File: config.mk
export PLATFORM = asap7
export DESIGN_NAME = mtrp_bit_decoder_flat
export DESIGN_NICKNAME = d
export VERILOG_FILES = /design/src/rtl/mtrp_bit_decoder_if.sv /design/src/rtl/mtrp_bit_decoder.sv /design/src/flat_wrapper.sv
export SDC_FILE = /design/constraint.sdc
export NUM_CORES = 1
export LEC_CHECK = 0
export BUFFER_PORTS_ARGS = -buffer_cell BUFx4_ASAP7_75t_R
export CAP_MARGIN = 5
export CORE_MARGIN = 0.5
export CORE_UTILIZATION = 60
export CORNER = TC
export CTS_CLUSTER_DIAMETER = 15
export DETAILED_ROUTE_END_ITERATION = 8
export PLACE_DENSITY = 0.81
export REMOVE_ABC_BUFFERS = 1
export SYNTH_ARGS = -nofsm -noshare
export SYNTH_HDL_FRONTEND = slang
export SYNTH_SLANG_ARGS = --single-unit
File: constraint.sdc
# times in ps, capacitances in fF
create_clock -name clk -period 410 [get_ports clk]
set_input_delay 20.5 -clock clk [delete_from_list [all_inputs] [get_ports clk]]
set_output_delay 20.5 -clock clk [all_outputs]
set_load 5 [all_outputs]
File: src/rtl/mtrp_bit_decoder_if.sv
// Bus between the MTRP receiver front end and the Manchester bit decoder.
// The receiver side (master) drives the ce strobe and the half-wave
// detections; the decoder side (slave) returns the recovered word, the
// DV/ERR pulses, the measured half-period and the busy flag.
//
// Handshake: there is no ready signal and no backpressure. DV and ERR are
// single-clk pulses, never asserted together; DAT and HT are only
// meaningful as held values and must be captured on the DV pulse.
interface mtrp_bit_decoder_if #(
    parameter int WIDTH = 8,
    parameter int CW    = 8
);
    logic             ce;
    logic             RXP;
    logic             RXN;
    logic [WIDTH-1:0] DAT;
    logic             DV;
    logic             ERR;
    logic [CW-1:0]    HT;
    logic             BUSY;

    modport master (
        output ce, RXP, RXN,
        input  DAT, DV, ERR, HT, BUSY
    );

    modport slave (
        input  ce, RXP, RXN,
        output DAT, DV, ERR, HT, BUSY
    );
endinterface

File: src/rtl/mtrp_bit_decoder.sv
// Manchester bit decoder for the MTRP receiver.
// Measures the half-period on the high half of the start bit, then samples
// each following half-bit open loop in its middle and decodes (P,N)=1,
// (N,P)=0, MSB first. All timing is in ce ticks; nothing advances when ce=0.
// dbg_state exposes the FSM encoding for external checkers.
module mtrp_bit_decoder #(
    parameter int WIDTH = 8,
    parameter int CW    = 8,
    parameter int HMIN  = 3
) (
    input  logic                clk,
    input  logic                res,
    mtrp_bit_decoder_if.slave   bus,
    output logic [2:0]          dbg_state
);

    // Half index runs 0 (start second half) .. 2*WIDTH (last data half).
    localparam int HW = $clog2(2*WIDTH+2);

    localparam logic [2:0] IDLE   = 3'd0;
    localparam logic [2:0] MEAS   = 3'd1;
    localparam logic [2:0] START2 = 3'd2;
    localparam logic [2:0] DATA   = 3'd3;
    localparam logic [2:0] DRAIN  = 3'd4;

    localparam logic [CW-1:0] ONE     = CW'(1);
    localparam logic [CW:0]   ONE_W   = (CW+1)'(1);
    localparam logic [CW-1:0] CNT_TOP = {CW{1'b1}};
    localparam logic [CW-1:0] HMIN_C  = CW'(HMIN);
    localparam logic [HW-1:0] HONE    = HW'(1);
    localparam logic [HW-1:0] LAST_HI = HW'(2*WIDTH);

    logic [2:0]       state;
    logic [CW-1:0]    cnt;
    logic [CW-1:0]    ph;
    logic [HW-1:0]    hi;
    logic [CW-1:0]    dcnt;
    logic [WIDTH-1:0] sreg;
    logic             first_p;
    logic             first_n;
    logic [WIDTH-1:0] dat_q;
    logic             dv_q;
    logic             err_q;
    logic [CW-1:0]    ht_q;

    logic             smp_p;
    logic             smp_n;
    logic             smp_z;
    logic [CW-1:0]    half;
    logic             at_mid;
    logic             at_wrap;
    logic [CW-1:0]    ph_nxt;
    logic [HW-1:0]    hi_nxt;
    logic             code_one;
    logic             code_zero;
    logic [WIDTH-1:0] sreg_nxt;
    logic [CW:0]      dcnt_inc;
    logic             drain_done;

    // Line classification, sample-point timing and bit decode for this tick.
    always_comb begin
        smp_p      = bus.RXP & ~bus.RXN;
        smp_n      = bus.RXN & ~bus.RXP;
        smp_z      = ~(smp_p | smp_n);
        half       = ht_q >> 1;
        at_mid     = (ph == half);
        at_wrap    = (ph == (ht_q - ONE));
        ph_nxt     = at_wrap ? '0 : (ph + ONE);
        hi_nxt     = at_wrap ? (hi + HONE) : hi;
        code_one   = first_p & smp_n;
        code_zero  = first_n & smp_p;
        sreg_nxt   = {sreg[WIDTH-2:0], code_one};
        dcnt_inc   = {1'b0, dcnt} + ONE_W;
        // An HT of 0 (no start accepted yet) still needs one quiet tick.
        drain_done = (dcnt_inc >= {1'b0, ht_q});
    end

    // Frame FSM: measure start, sample mid half-bits, drain until quiet.
    always_ff @(posedge clk or posedge res) begin
        if (res) begin
            state   <= IDLE;
            cnt     <= '0;
            ph      <= '0;
            hi      <= '0;
            dcnt    <= '0;
            sreg    <= '0;
            first_p <= 1'b0;
            first_n <= 1'b0;
            dat_q   <= '0;
            dv_q    <= 1'b0;
            err_q   <= 1'b0;
            ht_q    <= '0;
        end else begin
            dv_q  <= 1'b0;
            err_q <= 1'b0;
            if (bus.ce) begin
                case (state)
                    IDLE: begin
                        if (smp_p) begin
                            cnt   <= ONE;
                            state <= MEAS;
                        end
                    end
                    MEAS: begin
                        if (smp_p) begin
                            if (cnt == (CNT_TOP - ONE)) begin
                                // Line stuck high: counter would saturate.
                                err_q <= 1'b1;
                                dcnt  <= '0;
                                state <= DRAIN;
                            end else begin
                                cnt <= cnt + ONE;
                            end
                        end else if (cnt < HMIN_C) begin
                            // Too short to be a start bit: glitch.
                            state <= IDLE;
                        end else begin
                            // This tick is t0; ph holds the offset of the next tick.
                            ht_q  <= cnt;
                            ph    <= ONE;
                            hi    <= '0;
                            sreg  <= '0;
                            state <= START2;
                        end
                    end
                    START2: begin
                        if (at_mid && !smp_n) begin
                            err_q <= 1'b1;
                            dcnt  <= '0;
                            state <= DRAIN;
                        end else begin
                            ph <= ph_nxt;
                            hi <= hi_nxt;
                            if (at_wrap) begin
                                state <= DATA;
                            end
                        end
                    end
                    DATA: begin
                        if (at_mid && hi[0]) begin
                            // First half of a bit: hold the sample for the pair.
                            first_p <= smp_p;
                            first_n <= smp_n;
                            ph      <= ph_nxt;
                            hi      <= hi_nxt;
                        end else if (at_mid) begin
                            if (code_one || code_zero) begin
                                sreg <= sreg_nxt;
                                if (hi == LAST_HI) begin
                                    dat_q <= sreg_nxt;
                                    dv_q  <= 1'b1;
                                    dcnt  <= '0;
                                    state <= DRAIN;
                                end else begin
                                    ph <= ph_nxt;
                                    hi <= hi_nxt;
                                end
                            end else begin
                                err_q <= 1'b1;
                                dcnt  <= '0;
                                state <= DRAIN;
                            end
                        end else begin
                            ph <= ph_nxt;
                            hi <= hi_nxt;
                        end
                    end
                    DRAIN: begin
                        if (smp_z) begin
                            if (drain_done) begin
                                dcnt  <= '0;
                                state <= IDLE;
                            end else begin
                                dcnt <= dcnt + ONE;
                            end
                        end else begin
                            dcnt <= '0;
                        end
                    end
                    default: begin
                        state <= IDLE;
                    end
                endcase
            end
        end
    end

    // Registered outputs onto the bus.
    always_comb begin
        bus.DAT   = dat_q;
        bus.DV    = dv_q;
        bus.ERR   = err_q;
        bus.HT    = ht_q;
        bus.BUSY  = (state != IDLE);
        dbg_state = state;
    end

endmodule
File: src/flat_wrapper.sv
// flat-port wrapper written by rule: the top's interface ports become plain ports
module mtrp_bit_decoder_flat 
#(
    parameter int WIDTH = 8,
    parameter int CW    = 8,
    parameter int HMIN  = 3
)
  (clk, res, dbg_state, bus_ce, bus_RXP, bus_RXN, bus_DAT, bus_DV, bus_ERR, bus_HT, bus_BUSY);
  mtrp_bit_decoder_if #(.WIDTH(WIDTH), .CW(CW)) bus_i ();
  input  logic clk;
  input  logic res;
  output logic [2:0] dbg_state;
  input wire logic [$bits(bus_i.ce)-1:0] bus_ce;
  input wire logic [$bits(bus_i.RXP)-1:0] bus_RXP;
  input wire logic [$bits(bus_i.RXN)-1:0] bus_RXN;
  output wire logic [$bits(bus_i.DAT)-1:0] bus_DAT;
  output wire logic [$bits(bus_i.DV)-1:0] bus_DV;
  output wire logic [$bits(bus_i.ERR)-1:0] bus_ERR;
  output wire logic [$bits(bus_i.HT)-1:0] bus_HT;
  output wire logic [$bits(bus_i.BUSY)-1:0] bus_BUSY;
  assign bus_i.ce = bus_ce;
  assign bus_i.RXP = bus_RXP;
  assign bus_i.RXN = bus_RXN;
  assign bus_DAT = bus_i.DAT;
  assign bus_DV = bus_i.DV;
  assign bus_ERR = bus_i.ERR;
  assign bus_HT = bus_i.HT;
  assign bus_BUSY = bus_i.BUSY;
  mtrp_bit_decoder #(.WIDTH(WIDTH), .CW(CW), .HMIN(HMIN)) u_core (.clk(clk), .res(res), .bus(bus_i), .dbg_state(dbg_state));
endmodule
==> run_results.csv <==
group,metric,value,unit
synth,fraction_of_synthesized_cell_area_taken_by_the_top_area_cell_type,0.372,
synth,post_synth_instance_area,60.1,µm²
placement,place_area,66.9,µm²
routing,detailroute.wirelength.m4,116,µm
routing,avgViaCountPerCell,7.20,
routing,detailroute.via_count,4303,
cells_and_area,antenna_cells_inserted,0,
clock_tree,sinks_on_the_clock_net,59,
floorplan,fp.coreArea,96.6,µm²
cells_and_area,syn_to_final_growth,13.6,%
cells_and_area,drive_gt1_frac,0.337,
synth,largest_cells_by_area_after_synthesis,"DFFASRHQNx1 (37%), XNOR2x2 (5.6%), OA21x2 (4.8%)",
critical_path,cp.arrival,438,ps
sta,maxSlewViolCount,0,
synth,synth-main-ff-cell,"DFFASRHQNx1",
floorplan,die_y,11.0,µm
cells_and_area,final_cell_area,68.2,µm²
cells_and_area,final.fill_count,502,
routing,avgRoutedWirePerCell,1.82,µm
synth,synth.distinct_cells,37,
floorplan,initial_utilization,0.622,
flow_run,cap_viol_max_count,0,
synth,async_reset_ff_frac,1.00,
sta,maximum_operating_frequency,2530,MHz
sta,timing.clock.skew,6.02,ps
cells_and_area,multi_input_comb_area,32.5,µm²
cells_and_area,register_area,22.4,µm²
clock_tree,clock_tree_from_tritoncts,"done",
routing,wl,1090,µm
critical_path,critical_path_peak_fanout,15,
sta,rsz0062_at_grt,"no",
global_route,grt_overflow,0,
routing,m3RoutedLength,570,µm
synth,ys_seq_area_frac,0.372,
synth,yosys_register_bits,59,
clock_tree,cts_resized,0,
synth,synthMostInstantiatedCell,"DFFASRHQNx1",
sta,final-setup-viol-count,0,
global_route,via_count_of_the_first_global_routing_pass,3906,
synth,synthTopCellsByCount,"DFFASRHQNx1 (59), INVx1 (42), OA21x2 (28), OR3x1 (28), NAND2x1 (25)",
routing,highest_layer,"M5",
clock_tree,ctsHoldBuffers,0,
routing,final_antenna_net_count,0,
clock_tree,clock_pin_transition_on_the_worst_setup_and_hold_timing_paths,34,ps
cells_and_area,nets,526,
floorplan,dieWidth,11.0,µm
sta,max_slew.worst_pin.slew,266,ps
routing,drt_first_pass_iters,4,
sta,totalNegativeSetupSlack,0,ps
floorplan,floorplan.rows,36,
power,power-per-cell-area,12900,nW/µm²
placement,detailed_place_hpwl,837,µm
placement,gp_congestion,0.581,
synth,synthesis.area_per_instance,0.140,µm²
run_status,status,"finished, final reports clean",
synth,yosys_warnings,1,
global_route,track_usage,0.113,
sta,final-hold-violation-count,0,
critical_path,crit_path_start_kind,"flop",
placement,buffer_ports.inserted,26,
clock_tree,worstSkewPairLatency,62,ps
routing,route.detailed.drc,0,
clock_tree,clockBufferDepth,2,
floorplan,fp.dieArea,121,µm²
clock_tree,post-cts-setup-buffer-count,0,
routing,drt-m2-wl,385,µm
worst_hold_path,worst_hold_path_type,"in2reg",
sta,min_period,395,ps
global_route,pin_count_of_the_biggest_net_entering_global_routing,60,
clock_tree,root_buffer,"BUFx2",
clock_tree,htree_num_levels,3,
critical_path,endpoint_class_of_the_critical_path,"flop",
synth,area_leader_netlist,"DFFASRHQNx1",
critical_path,critical_path_class,"reg2reg",
global_route,grt_first_pass_wirelength,1790,µm
routing,drtIter0Drc,118,
clock_tree,tritoncts.num_buffers,9,
floorplan,design.portCount,27,
critical_path,worst_ep_required_time,453,ps
synth,netlist_instances,428,
sta,final_cycle_share,0.963,
power,static-leakage-power,51.0,nW
sta,timing.max_slew.rel_slack,0.170,
power,peakVddDrop,4.63,mV
## sequential cells by signal, indices dropped and copies added, names as in the netlist
signal,flops
u_core.sreg,7
u_core.first_p,1
u_core.bus.HT,8
u_core.dbg_state,3
u_core.dcnt,8
u_core.first_n,1
u_core.hi,5
u_core.bus.ERR,1
u_core.bus.DV,1
u_core.ph,8
u_core.bus.DAT,8
u_core.cnt,8
## placed cells by master (no fill, tap or decap), types with 10 or more instances in the layout
master,netlist,layout
NAND2x1,25,25
OA21x2,28,28
OR3x1,28,28
XNOR2x2,21,21
AND2x2,18,18
DFFASRHQNx1,59,59
AND4x1,10,10
TIEHIx1,1,59
AOI21x1,16,16
OAI22x1,13,13
NOR2x1,11,11
BUFx2,13,10
AND3x1,18,18
BUFx4,0,26
INVx1,42,41
AO21x1,19,19
OAI21x1,21,21
BUFx3,9,31
## cell type report
type                            count  area share
Timing Repair Buffer               57      0.0786
Tie cell                           59      0.0378
Clock buffer                       11      0.0137
Multi-Input combinational cell    292       0.477
Clock inverter                      5     0.00641
Tap cell                           72      0.0308
Inverter                           43      0.0280
Sequential cell                    59       0.328
## report_power, final
| group | internal (W) | leakage (nW) | switching, W |
|---|---|---|---|
| clock network | 0.0000405 | 1.50 | 0.0000678 |
| logic | 0.000255 | 40.3 | 0.000263 |
| registers | 0.000194 | 9.20 | 0.0000613 |
| total | 0.000489 | 51.0 | 0.000392 |
## worst max-delay path, cell delays in order (launching register included)
cell	delay [ps]
DFFASRHQNx1	92
XNOR2x2	40
AND4x1	42
AND5x1	49
AO21x1	41
OR3x1	69
AND3x1	41
## final timing paths
path | start | to | slack (ps) | cells after the start
max in group asynchronous | res | u_core.cnt[0] | 332 | 2
min in group asynchronous | res | u_core.bus.DAT[6] | 16 | 2
worst max register to register | u_core.bus.HT[2] | u_core.hi[4] | 15 | 6
worst min-delay path | bus_RXP | u_core.sreg[0] | 8 | 3
worst max-delay path | u_core.bus.HT[2] | u_core.hi[4] | 15 | 6
worst min register to register | u_core.sreg[2] | u_core.sreg[3] | 59 | 1
## metrics by stage
| step | worst slack (ps) | total power, W | std cells | hold WS (ps) | util |
|---|---|---|---|---|---|
| after global placement | 31.7 | 0.000766 | 582 | 59.7 | 0.692 |
| after floorplan | 8.58 | 0.000654 | 453 | 45.3 | - |
| final | 15.2 | 0.000882 | 598 | 7.81 | 0.707 |
| after detailed placement | 22.6 | 0.000773 | 582 | 61.2 | 0.692 |
| after CTS | 17.0 | 0.000879 | 598 | 5.96 | 0.707 |
| after global routing | 3.14 | 0.000911 | 598 | 5.26 | 0.707 |
## layer usage
layer / track usage / vias to the layer above
M7: 0 / -
M6: 0 / 0
M5: 0.0233 / 0
M4: 0.0245 / 23
M3: 0.235 / 264
M2: 0.271 / 2396
M1: - / 1620
## cells by family (layout without fill, tap and decap cells)
group | after synthesis | after routing | share of synthesized area
adders and majority gates | 1 | 1 | 0.00218
and+or+nand+nor | 141 | 141 | 0.222
buffers and inverters | 76 | 116 | 0.0852
other | 1 | 59 | 0.000728
DFF | 59 | 59 | 0.372
AOI/OAI and AO/OA | 120 | 120 | 0.237
xor gates and xnor gates | 30 | 30 | 0.0801
Note: power is estimated with default switching activity, not from simulation.
